**src/rtl/dir_pkg.sv**
```systemverilog
// Shared directory message definitions: opcodes, unit ids and message payload layout.
package dir_pkg;

  localparam int unsigned DIR_OP_W    = 3;
  localparam int unsigned DIR_UNIT_W  = 2;
  localparam int unsigned DIR_ADDR_W  = 32;
  localparam int unsigned DIR_CL_SIZE = 128;

  localparam logic [DIR_OP_W-1:0] DIR_NOOP  = 3'd0;
  localparam logic [DIR_OP_W-1:0] DIR_REPLY = 3'd2;
  localparam logic [DIR_OP_W-1:0] DIR_RD    = 3'd3;
  localparam logic [DIR_OP_W-1:0] DIR_WR    = 3'd4;
  localparam logic [DIR_OP_W-1:0] DIR_INV   = 3'd5;
  localparam logic [DIR_OP_W-1:0] DIR_UPD   = 3'd6;
  localparam logic [DIR_OP_W-1:0] DIR_RWITM = 3'd7;

  localparam logic [DIR_UNIT_W-1:0] UNIT_IC  = 2'd1;
  localparam logic [DIR_UNIT_W-1:0] UNIT_DC  = 2'd2;
  localparam logic [DIR_UNIT_W-1:0] UNIT_MEM = 2'd3;

  // Sideband without the line data; the data width is a per-channel parameter.
  typedef struct packed {
    logic [DIR_OP_W-1:0]   op;
    logic [DIR_UNIT_W-1:0] src;
    logic [DIR_UNIT_W-1:0] dest;
    logic [DIR_ADDR_W-1:0] addr;
  } dir_hdr_t;

  typedef struct packed {
    logic [DIR_OP_W-1:0]    op;
    logic [DIR_UNIT_W-1:0]  src;
    logic [DIR_UNIT_W-1:0]  dest;
    logic [DIR_ADDR_W-1:0]  addr;
    logic [DIR_CL_SIZE-1:0] data;
  } dir_msg_t;

  // Opcodes 0 (NOOP) and 1 (unassigned) carry no message.
  function automatic logic dir_op_valid(input logic [DIR_OP_W-1:0] op);
    return op >= DIR_REPLY;
  endfunction

endpackage

```
**src/rtl/dir_msg_ram.sv**
```systemverilog
// DEPTH x W message storage: one synchronous write port, one asynchronous read port.
module dir_msg_ram #(
  parameter int unsigned DEPTH = 8,
  parameter int unsigned W     = 8
) (
  input  logic                     clk,
  input  logic                     we_i,
  input  logic [$clog2(DEPTH)-1:0] waddr_i,
  input  logic [W-1:0]             wdata_i,
  input  logic [$clog2(DEPTH)-1:0] raddr_i,
  output logic [W-1:0]             rdata_o
);

  logic [W-1:0] mem_q [DEPTH];

  always_ff @(posedge clk) begin
    if (we_i) mem_q[waddr_i] <= wdata_i;
  end

  assign rdata_o = mem_q[raddr_i];

endmodule

```
**src/rtl/dir_msg_queue.sv**
```systemverilog
// Receive-side queue for one directory output channel; FWFT dequeue with registered head.
module dir_msg_queue
  import dir_pkg::*;
#(
  parameter int unsigned DEPTH     = 8,
  parameter int unsigned CL_SIZE   = 128,
  parameter int unsigned HAS_DATA  = 1,
  parameter int unsigned AF_MARGIN = 2
) (
  input  logic                        clk,
  input  logic                        rst_n,
  input  logic                        alloc,
  input  logic [DIR_OP_W-1:0]         operation,
  input  logic [DIR_UNIT_W-1:0]       src_in,
  input  logic [DIR_UNIT_W-1:0]       dest_in,
  input  logic [DIR_ADDR_W-1:0]       addr_in,
  input  logic [CL_SIZE-1:0]          data_in,
  output logic                        deq_valid,
  input  logic                        deq_ready,
  output logic [DIR_OP_W-1:0]         deq_operation,
  output logic [DIR_UNIT_W-1:0]       deq_src,
  output logic [DIR_UNIT_W-1:0]       deq_dest,
  output logic [DIR_ADDR_W-1:0]       deq_addr,
  output logic [CL_SIZE-1:0]          deq_data,
  output logic [$clog2(DEPTH):0]      count,
  output logic                        almost_full,
  output logic                        overflow,
  output logic                        bad_op
);

  localparam int unsigned PW = $clog2(DEPTH);
  localparam int unsigned CW = PW + 1;
  localparam int unsigned DW = (HAS_DATA != 0) ? CL_SIZE : 1;
  localparam int unsigned HW = $bits(dir_hdr_t);
  localparam int unsigned EW = HW + DW;

  logic [PW-1:0] wptr_q, wptr_d;
  logic [PW-1:0] rptr_q, rptr_d;
  logic [CW-1:0] count_q, count_d;
  logic          valid_q, valid_d;
  dir_hdr_t      hdr_q, hdr_d;
  logic [DW-1:0] data_q, data_d;
  logic          af_q, af_d;
  logic          ovf_q, ovf_d;
  logic          bad_q, bad_d;

  logic          push_req, push_ok, pop, full, bypass;
  dir_hdr_t      wr_hdr;
  logic [DW-1:0] wr_data;
  logic [EW-1:0] wr_entry, rd_entry;

  assign push_req = alloc && dir_op_valid(operation);
  assign full     = (count_q == CW'(DEPTH));
  assign pop      = valid_q && deq_ready;
  assign push_ok  = push_req && (!full || pop);

  assign wr_hdr   = '{op: operation, src: src_in, dest: dest_in, addr: addr_in};
  assign wr_data  = (HAS_DATA != 0) ? DW'(data_in) : '0;
  assign wr_entry = {wr_hdr, wr_data};

  dir_msg_ram #(
    .DEPTH (DEPTH),
    .W     (EW)
  ) u_ram (
    .clk     (clk),
    .we_i    (push_ok),
    .waddr_i (wptr_q),
    .wdata_i (wr_entry),
    .raddr_i (rptr_d),
    .rdata_o (rd_entry)
  );

  // Next head comes from the incoming push when nothing older survives this edge.
  always_comb begin
    wptr_d  = wptr_q;
    rptr_d  = rptr_q;
    count_d = count_q;
    valid_d = valid_q;
    hdr_d   = hdr_q;
    data_d  = data_q;
    af_d    = af_q;
    ovf_d   = ovf_q;
    bad_d   = bad_q;
    bypass  = 1'b0;

    if (push_ok) wptr_d = wptr_q + PW'(1);
    if (pop)     rptr_d = rptr_q + PW'(1);
    count_d = count_q + CW'(push_ok) - CW'(pop);
    valid_d = (count_d != '0);
    bypass  = push_ok && ((count_q - CW'(pop)) == '0);

    if (!valid_d) begin
      hdr_d  = '0;
      data_d = '0;
    end else if (bypass) begin
      {hdr_d, data_d} = wr_entry;
    end else begin
      {hdr_d, data_d} = rd_entry;
    end

    af_d  = (CW'(DEPTH) - count_d) <= CW'(AF_MARGIN);
    ovf_d = ovf_q | (push_req && full && !pop);
    bad_d = bad_q | (alloc && !dir_op_valid(operation));
  end

  always_ff @(posedge clk or negedge rst_n) begin
    if (!rst_n) begin
      wptr_q  <= '0;
      rptr_q  <= '0;
      count_q <= '0;
      valid_q <= 1'b0;
      hdr_q   <= '0;
      data_q  <= '0;
      af_q    <= 1'b0;
      ovf_q   <= 1'b0;
      bad_q   <= 1'b0;
    end else begin
      wptr_q  <= wptr_d;
      rptr_q  <= rptr_d;
      count_q <= count_d;
      valid_q <= valid_d;
      hdr_q   <= hdr_d;
      data_q  <= data_d;
      af_q    <= af_d;
      ovf_q   <= ovf_d;
      bad_q   <= bad_d;
    end
  end

  assign deq_valid     = valid_q;
  assign deq_operation = hdr_q.op;
  assign deq_src       = hdr_q.src;
  assign deq_dest      = hdr_q.dest;
  assign deq_addr      = hdr_q.addr;
  assign deq_data      = (HAS_DATA != 0) ? CL_SIZE'(data_q) : '0;
  assign count         = count_q;
  assign almost_full   = af_q;
  assign overflow      = ovf_q;
  assign bad_op        = bad_q;

endmodule
```
**config.mk**
```make
export PLATFORM = asap7
export DESIGN_NAME = dir_msg_queue
export DESIGN_NICKNAME = d
export VERILOG_FILES = /design/src/rtl/dir_pkg.sv /design/src/rtl/dir_msg_ram.sv /design/src/rtl/dir_msg_queue.sv
export SDC_FILE = /design/constraint.sdc
export NUM_CORES = 1
export LEC_CHECK = 0
export BUFFER_PORTS_ARGS = -buffer_cell BUFx2_ASAP7_75t_R
export CORE_UTILIZATION = 50
export CORNER = TC
export CTS_BUF_LIST = BUFx4_ASAP7_75t_R
export CTS_CLUSTER_DIAMETER = 40
export DETAILED_ROUTE_END_ITERATION = 8
export GPL_TIMING_DRIVEN = 0
export HOLD_SLACK_MARGIN = 10.0
export PLACE_DENSITY = 0.69
export SETUP_SLACK_MARGIN = 50.0
export SYNTH_ARGS = -nofsm -noshare
export SYNTH_HDL_FRONTEND = slang
export SYNTH_HIERARCHICAL = 1
export SYNTH_MINIMUM_KEEP_SIZE = 0
export SYNTH_SLANG_ARGS = --single-unit
```
**constraint.sdc**
```tcl
# times in ps, capacitances in fF
create_clock -name clk -period 650 [get_ports clk]
set_input_delay 195 -clock clk [delete_from_list [all_inputs] [get_ports clk]]
set_output_delay 195 -clock clk [all_outputs]
set_load 2 [all_outputs]
```
==> results.yml, run 1 <==
outcome:
  run_status: "completed"
synth:
  avgSynthCellArea_um2: 0.128
  ys_types: 28
  syn_area_um2: 993
  netlist_instances: 7735
  synth_top_cell_by_area: "DFFHQNx1"
  yosys_warnings: 33
  synth-seq-cells: 1517
  yosys-top-cells-area: "DFFHQNx1 (39%), AO21x1 (12%), NOR2x1 (10%), OA211x2 (9.8%), NAND2x1 (7.4%)"
  synth_top_area_share: 0.392
  ys_seq_area_frac: 0.462
clocking:
  postCtsSetupRepairBufs: 0
  cts_max_path_buffers: 4
  clk_pin_slew_worst_paths_ps: 18
  cts_tree: "done"
  postCtsResizedCells: 0
  cts_sinks: 1517
  clock_latency_ps: 156
  htree_levels: 5
  holdBufCountCts: 0
  cts_buffers: 289
  clockRootBuffer: "BUFx4"
timing:
  finalSetupViolCount: 0
  finClkSkew_ps: 11.8
  final_max_slew_viol_count: 0
  tns_ps: 0
  grt_setup_unrepaired: "false"
  slew_headroom: 0.391
  fin_crit_ps: 515
  period_share: 0.793
  fmaxAchievable_mhz: 1940
  finalHoldViolations: 0
  tightest_slew_ps: 195
final_layout:
  num_antenna_cells: 0
  nets: 8726
  fin_cells: 9139
  n_fill_cell: 10454
  drive_gt1_frac: 0.302
  syn_to_final_growth_pct: 9.33
  final_cell_area_um2: 1090
placement:
  post_dp_cell_area_um2: 1040
  dp_cells: 8674
  gp_congestion: 0.604
  io_buffers: 345
  dp_hpwl_um: 18700
critical_path:
  required_ps: 455
  critPathMaxStageDelay_ps: 89
  crit_arrival_ps: 320
  crit_path_top_delay_cell: "DFFASRHQNx1"
  criticalPathCategory: "reg2out"
  endpoint_kind: "output port"
  cp_max_fo: 7
  crit_path_cell_trace: "INVx1 -> BUFx2"
  start_kind: "register"
routing:
  drt_wl_total_um: 26400
  routed-via-count: 72186
  routedWlPerCell_um: 2.89
  viasPerCell: 7.90
  drcViolationCount: 0
  ant_nets: 0
  drt_iter0_markers: 1624
  firstDrtPassIters: 4
run:
  max-cap-violations: 0
pwr:
  p_sw_frac: 0.351
  p_leak_nw: 870
  finalPower_w: 0.0171
  ir_drop_mv: 4.29
  power.density_nw_per_um2: 15800
  p_sw_w: 0.00602
  power.internal_w: 0.0111
  pwr-share-comb: 0.493
  power.share.sequential: 0.378
  power_frac_clock: 0.129
die:
  die_y_um: 46.6
  die-area_um2: 2170
  core_area_um2: 1970
  die_width_um: 46.6
  ios: 346
  start_util: 0.504
  rows: 164
global_route:
  grt_pass1_wl_um: 37900
  grt-ovfl-total: 0
  grt_usage: 0.142
  grt_max_degree: 58
  grt_pass1_vias: 63796
hold_path:
  hold_path_class: "in2async"
## sequential cells by signal, summed over array words and instances, names as in the netlist, 2 cells and up
name           cells
rptr_q             3
deq_addr          32
wptr_q             3
count              4
deq_dest           2
deq_data         128
deq_operation      3
deq_src            2
u_ram/mem_q     1336
## cells in the mapped netlist
cell type    count
AO21x1        1339
DFFHQNx1      1336
NOR2x1        1173
INVx1          854
NAND2x1        838
OA211x2        835
BUFx2          468
OA21x2         337
DFFASRHQNx1    181
OR4x1          168
BUFx3          127
BUFx6f          17
BUFx4f          11
AND4x1           7
OR3x1            7
XNOR2x2          6
OR2x2            5
AND2x2           4
AND3x1           4
BUFx12f          4
INVx2            3
OAI21x1          3
AOI21x1          2
XOR2x2           2
AND3x2           1
FAx1             1
OAI22x1          1
TIEHIx1          1
## power by group through the flow
stage | clock network (W) | logic [W] | registers [W]
6_report | 0.00221 | 0.00843 | 0.00648
5_1_grt | 0.00233 | 0.00876 | 0.00655
4_1_cts | 0.00222 | 0.00838 | 0.00647
3_5_place_dp | 0 | 0.00834 | 0.00657
3_3_place_gp | 0 | 0.00829 | 0.00656
2_1_floorplan | 0 | 0.00694 | 0.00648
## cells in the final DEF (no fill, tap or decap), types with 337 or more instances in the layout
| cell | netlist | final |
|---|---|---|
| OA21x2 | 337 | 337 |
| BUFx4 | 0 | 437 |
| DFFHQNx1 | 1336 | 1336 |
| NAND2x1 | 838 | 838 |
| AO21x1 | 1339 | 1339 |
| INVx1 | 854 | 854 |
| NOR2x1 | 1173 | 1173 |
| BUFx2 | 468 | 812 |
| OA211x2 | 835 | 835 |
## worst max-delay path: cells and delay by family (launching register included)
family,cells,cell delay (ps)
DFF,1,89
buffers and inverters,2,76
## per-layer routing
metal | GRT usage | wire length [um] | vias to the layer above
M7 | 0 | 0 | -
M6 | 0 | 13 | 0
M5 | 0.0312 | 830 | 8
M4 | 0.0412 | 3040 | 714
M3 | 0.285 | 12600 | 4959
M2 | 0.335 | 9990 | 39443
M1 | - | - | 27062
## through the flow
| stage | setup slack (ps) | hold WS [ps] | utilization |
|---|---|---|---|
| global placement | 15.8 | 65.4 | 0.527 |
| floorplan | 119 | 64.3 | - |
| global route | 111 | 11.8 | 0.551 |
| detailed placement | 16.5 | 65.2 | 0.527 |
| CTS | 121 | 15.5 | 0.551 |
| finish | 135 | 35.3 | 0.551 |
## path summary, 6_finish.rpt
check,start,to,slack [ps],cells after the start
hold reg to reg,u_ram/mem_q[6][75],u_ram/mem_q[6][75],66,2
min in group clk,u_ram/mem_q[6][75],u_ram/mem_q[6][75],66,2
max in group asynchronous,rst_n,deq_data[84],437,3
setup reg to reg,deq_valid,deq_data[127],162,10
setup / recovery,count[1],count[1],135,2
hold / removal,rst_n,deq_addr[26],35,1
## logic make-up after synthesis
logic type	Yosys count	synth area share
adders and majority gates	1	0.000206
DFF	1517	0.462
other	1	0.0000441
AOI/OAI and AO/OA	2517	0.252
xor gates and xnor gates	8	0.00129
buffers and inverters	1484	0.0882
and+or+nand+nor	2207	0.197
## final cells by class
type                            count  area (um2)  share of cell area
Multi-Input combinational cell   4733         447               0.412
Tap cell                          411        12.0              0.0110
Timing Repair Buffer              348        26.5              0.0245
Buffer                            627        50.0              0.0461
Clock buffer                      437        44.6              0.0411
Tie cell                          181        7.92             0.00730
Clock inverter                     28        1.66             0.00153
Inverter                          857        37.5              0.0346
Sequential cell                  1517         458               0.422
Note: power is estimated with default switching activity, not from simulation.
==> run 2: changes to the inputs <==
PLACE_DENSITY = 0.72   (was 0.69)
clock period = 450 ps   (was 650 ps; I/O delays follow)
==> results.yml, run 2 (same netlist as run 1, synthesis figures left out) <==
outcome:
  run_status: "completed"
routing:
  drt_iter0_markers: 1653
  drt_wl_total_um: 27000
  wl_m4_um: 3250
  routedWlPerCell_um: 2.86
  routed-via-count: 73956
  wl_m3_um: 13100
  firstDrtPassIters: 4
  viasPerCell: 7.85
  ant_nets: 0
  drcViolationCount: 0
  wl_m2_um: 9850
clocking:
  cts_tree: "done"
  clock_latency_ps: 155
  cts_sinks: 1517
  clockRootBuffer: "BUFx4"
  htree_levels: 5
  cts_max_path_buffers: 4
  clk_pin_slew_worst_paths_ps: 18
  cts_buffers: 285
timing:
  final_max_slew_viol_count: 0
  slew_headroom: 0.307
  grt_setup_unrepaired: "true"
  hold_ws_ps: 30.8
  fmaxAchievable_mhz: 2260
  tightest_slew_ps: 222
  finalSetupViolCount: 0
  period_share: 0.982
  fin_crit_ps: 442
  finalHoldViolations: 0
  finClkSkew_ps: 11.7
  tns_ps: 0
die:
  die-area_um2: 2170
  die_width_um: 46.6
  die_y_um: 46.6
  start_util: 0.504
  rows: 164
  core_area_um2: 1970
  ios: 346
global_route:
  grt_pass1_vias: 65454
  grt_max_degree: 69
  grt_usage: 0.142
  grt_pass1_wl_um: 38200
  grt-ovfl-total: 0
final_layout:
  final_cell_area_um2: 1130
  nets: 8998
  n_fill_cell: 10297
  num_antenna_cells: 0
  largest_reg_flops: 1336
  fin_util: 0.575
  syn_to_final_growth_pct: 14.2
  multi_input_area_um2: 448
  largest-register: "u_ram/mem_q"
  fin_cells: 9417
  seq_area_um2: 458
  drive_gt1_frac: 0.326
  final_cell_mix: "AO21x1 (1338), DFFHQNx1 (1336), NOR2x1 (1171)"
  mostFrequentLayoutCell: "AO21x1"
pwr:
  ir_drop_mv: 7.94
  p_sw_w: 0.00897
  power.density_nw_per_um2: 22700
  p_leak_nw: 963
  power.internal_w: 0.0168
  pwr-share-comb: 0.514
  power.share.sequential: 0.364
  p_sw_frac: 0.348
  power_frac_clock: 0.122
hold_path:
  whs_endpoint: "bad_op"
  hold_depth: 3
  hold_path_class: "in2reg"
  hold_start: "operation[2]"
critical_path:
  critPathMaxStageDelay_ps: 74
  endpoint_kind: "register"
  rr_worst_depth: 14
  cp_max_fo: 11
  criticalPathCategory: "reg2reg"
  crit_path_cell_trace: "OR3x1 -> BUFx6f -> AOI21x1 -> FAx1 -> OR3x1 -> OA21x2 -> XNOR2x2 -> INVx2 -> OR3x1 -> BUFx6f -> BUFx6f -> BUFx12f -> BUFx12f -> OA21x2"
  start_kind: "register"
  r2r_end: "deq_addr[26]"
  crit_arrival_ps: 585
  crit_start: "deq_valid"
  worst-r2r-setup-slack_ps: 8
  crit_path_top_delay_cell: "DFFASRHQNx1"
  rr_startpoint: "deq_valid"
  required_ps: 593
placement:
  dp_cells: 8673
  post_dp_cell_area_um2: 1040
  dp_hpwl_um: 18600
  io_buffers: 345
  gp_congestion: 0.594
run:
  max-cap-violations: 0
-- run 2: cell types whose count changed in the layout (fill, tap and decap cells not counted), moves of 8 or more --
cell	change
BUFx3	+201
BUFx2	-165
BUFx6f	+92
BUFx12f	+81
BUFx4f	+61
INVx2	+43
BUFx4	-19
INVx1	-18
NAND2x1	-8
NAND2x2	+8
-- run 2: stage by stage --
step	worst slack, ps	power [W]
after floorplan	-16.5	0.0194
after global placement	-124	0.0214
after detailed placement	-125	0.0215
after CTS	22.1	0.0249
after global routing	-0.444	0.0265
final	8.13	0.0257
-- run 2: power groups by stage --
stage / Clock (W) / Combinational, W / Sequential [W]
floorplan: 0 / 0.0100 / 0.00936
CTS: 0.00314 / 0.0124 / 0.00936
global route: 0.00330 / 0.0137 / 0.00948
finish: 0.00314 / 0.0132 / 0.00937
global placement: 0 / 0.0119 / 0.00949
detailed placement: 0 / 0.0120 / 0.00950
-- run 2: worst max-delay path, delay by kind of cell, from the launching register on --
family | cells | cell delay [ps]
buffers and inverters | 6 | 124
and+or+nand+nor | 3 | 102
DFF | 1 | 74
AOI/OAI and AO/OA | 3 | 58
xor gates and xnor gates | 1 | 32
adders and majority gates | 1 | 24
-- run 2: how the worst max path moves through the flow --
stage / end / slack (ps) / depth (start not counted)
global placement: deq_data[127] / -124 / 12
finish: deq_addr[26] / 8 / 14
CTS: deq_addr[7] / 22 / 14
global route: deq_addr[26] / -0.4 / 14
floorplan: deq_addr[29] / -17 / 14
detailed placement: deq_data[127] / -125 / 12
-- run 2: routing by layer --
metal	share of wire	GRT usage	vias to the layer above
M7	0	0	-
M6	0.00096	0.000343	0
M5	0.029	0.0348	10
M4	0.12	0.0411	688
M3	0.48	0.286	5237
M2	0.37	0.334	40408
M1	-	-	27613
-- run 2: timing repair --
item | 4_1_cts | 5_1_grt
pin swaps | 12 | 36
hold endpoints to repair | 1351 | 16
cloned | 8 | 26
setup buffers | 19 | 53
hold buffers | 167 | 4
endpoints found under the setup margin | 1382 | 1450
-- run 2: layout make-up --
type,instances,share of cell area
Multi-Input combinational cell,4733,0.395
Buffer,627,0.0605
Timing Repair Buffer,624,0.0497
Sequential cell,1517,0.404
Tie cell,181,0.00698
Clock buffer,415,0.0374
Clock inverter,52,0.00261
Tap cell,411,0.0106
Inverter,857,0.0334
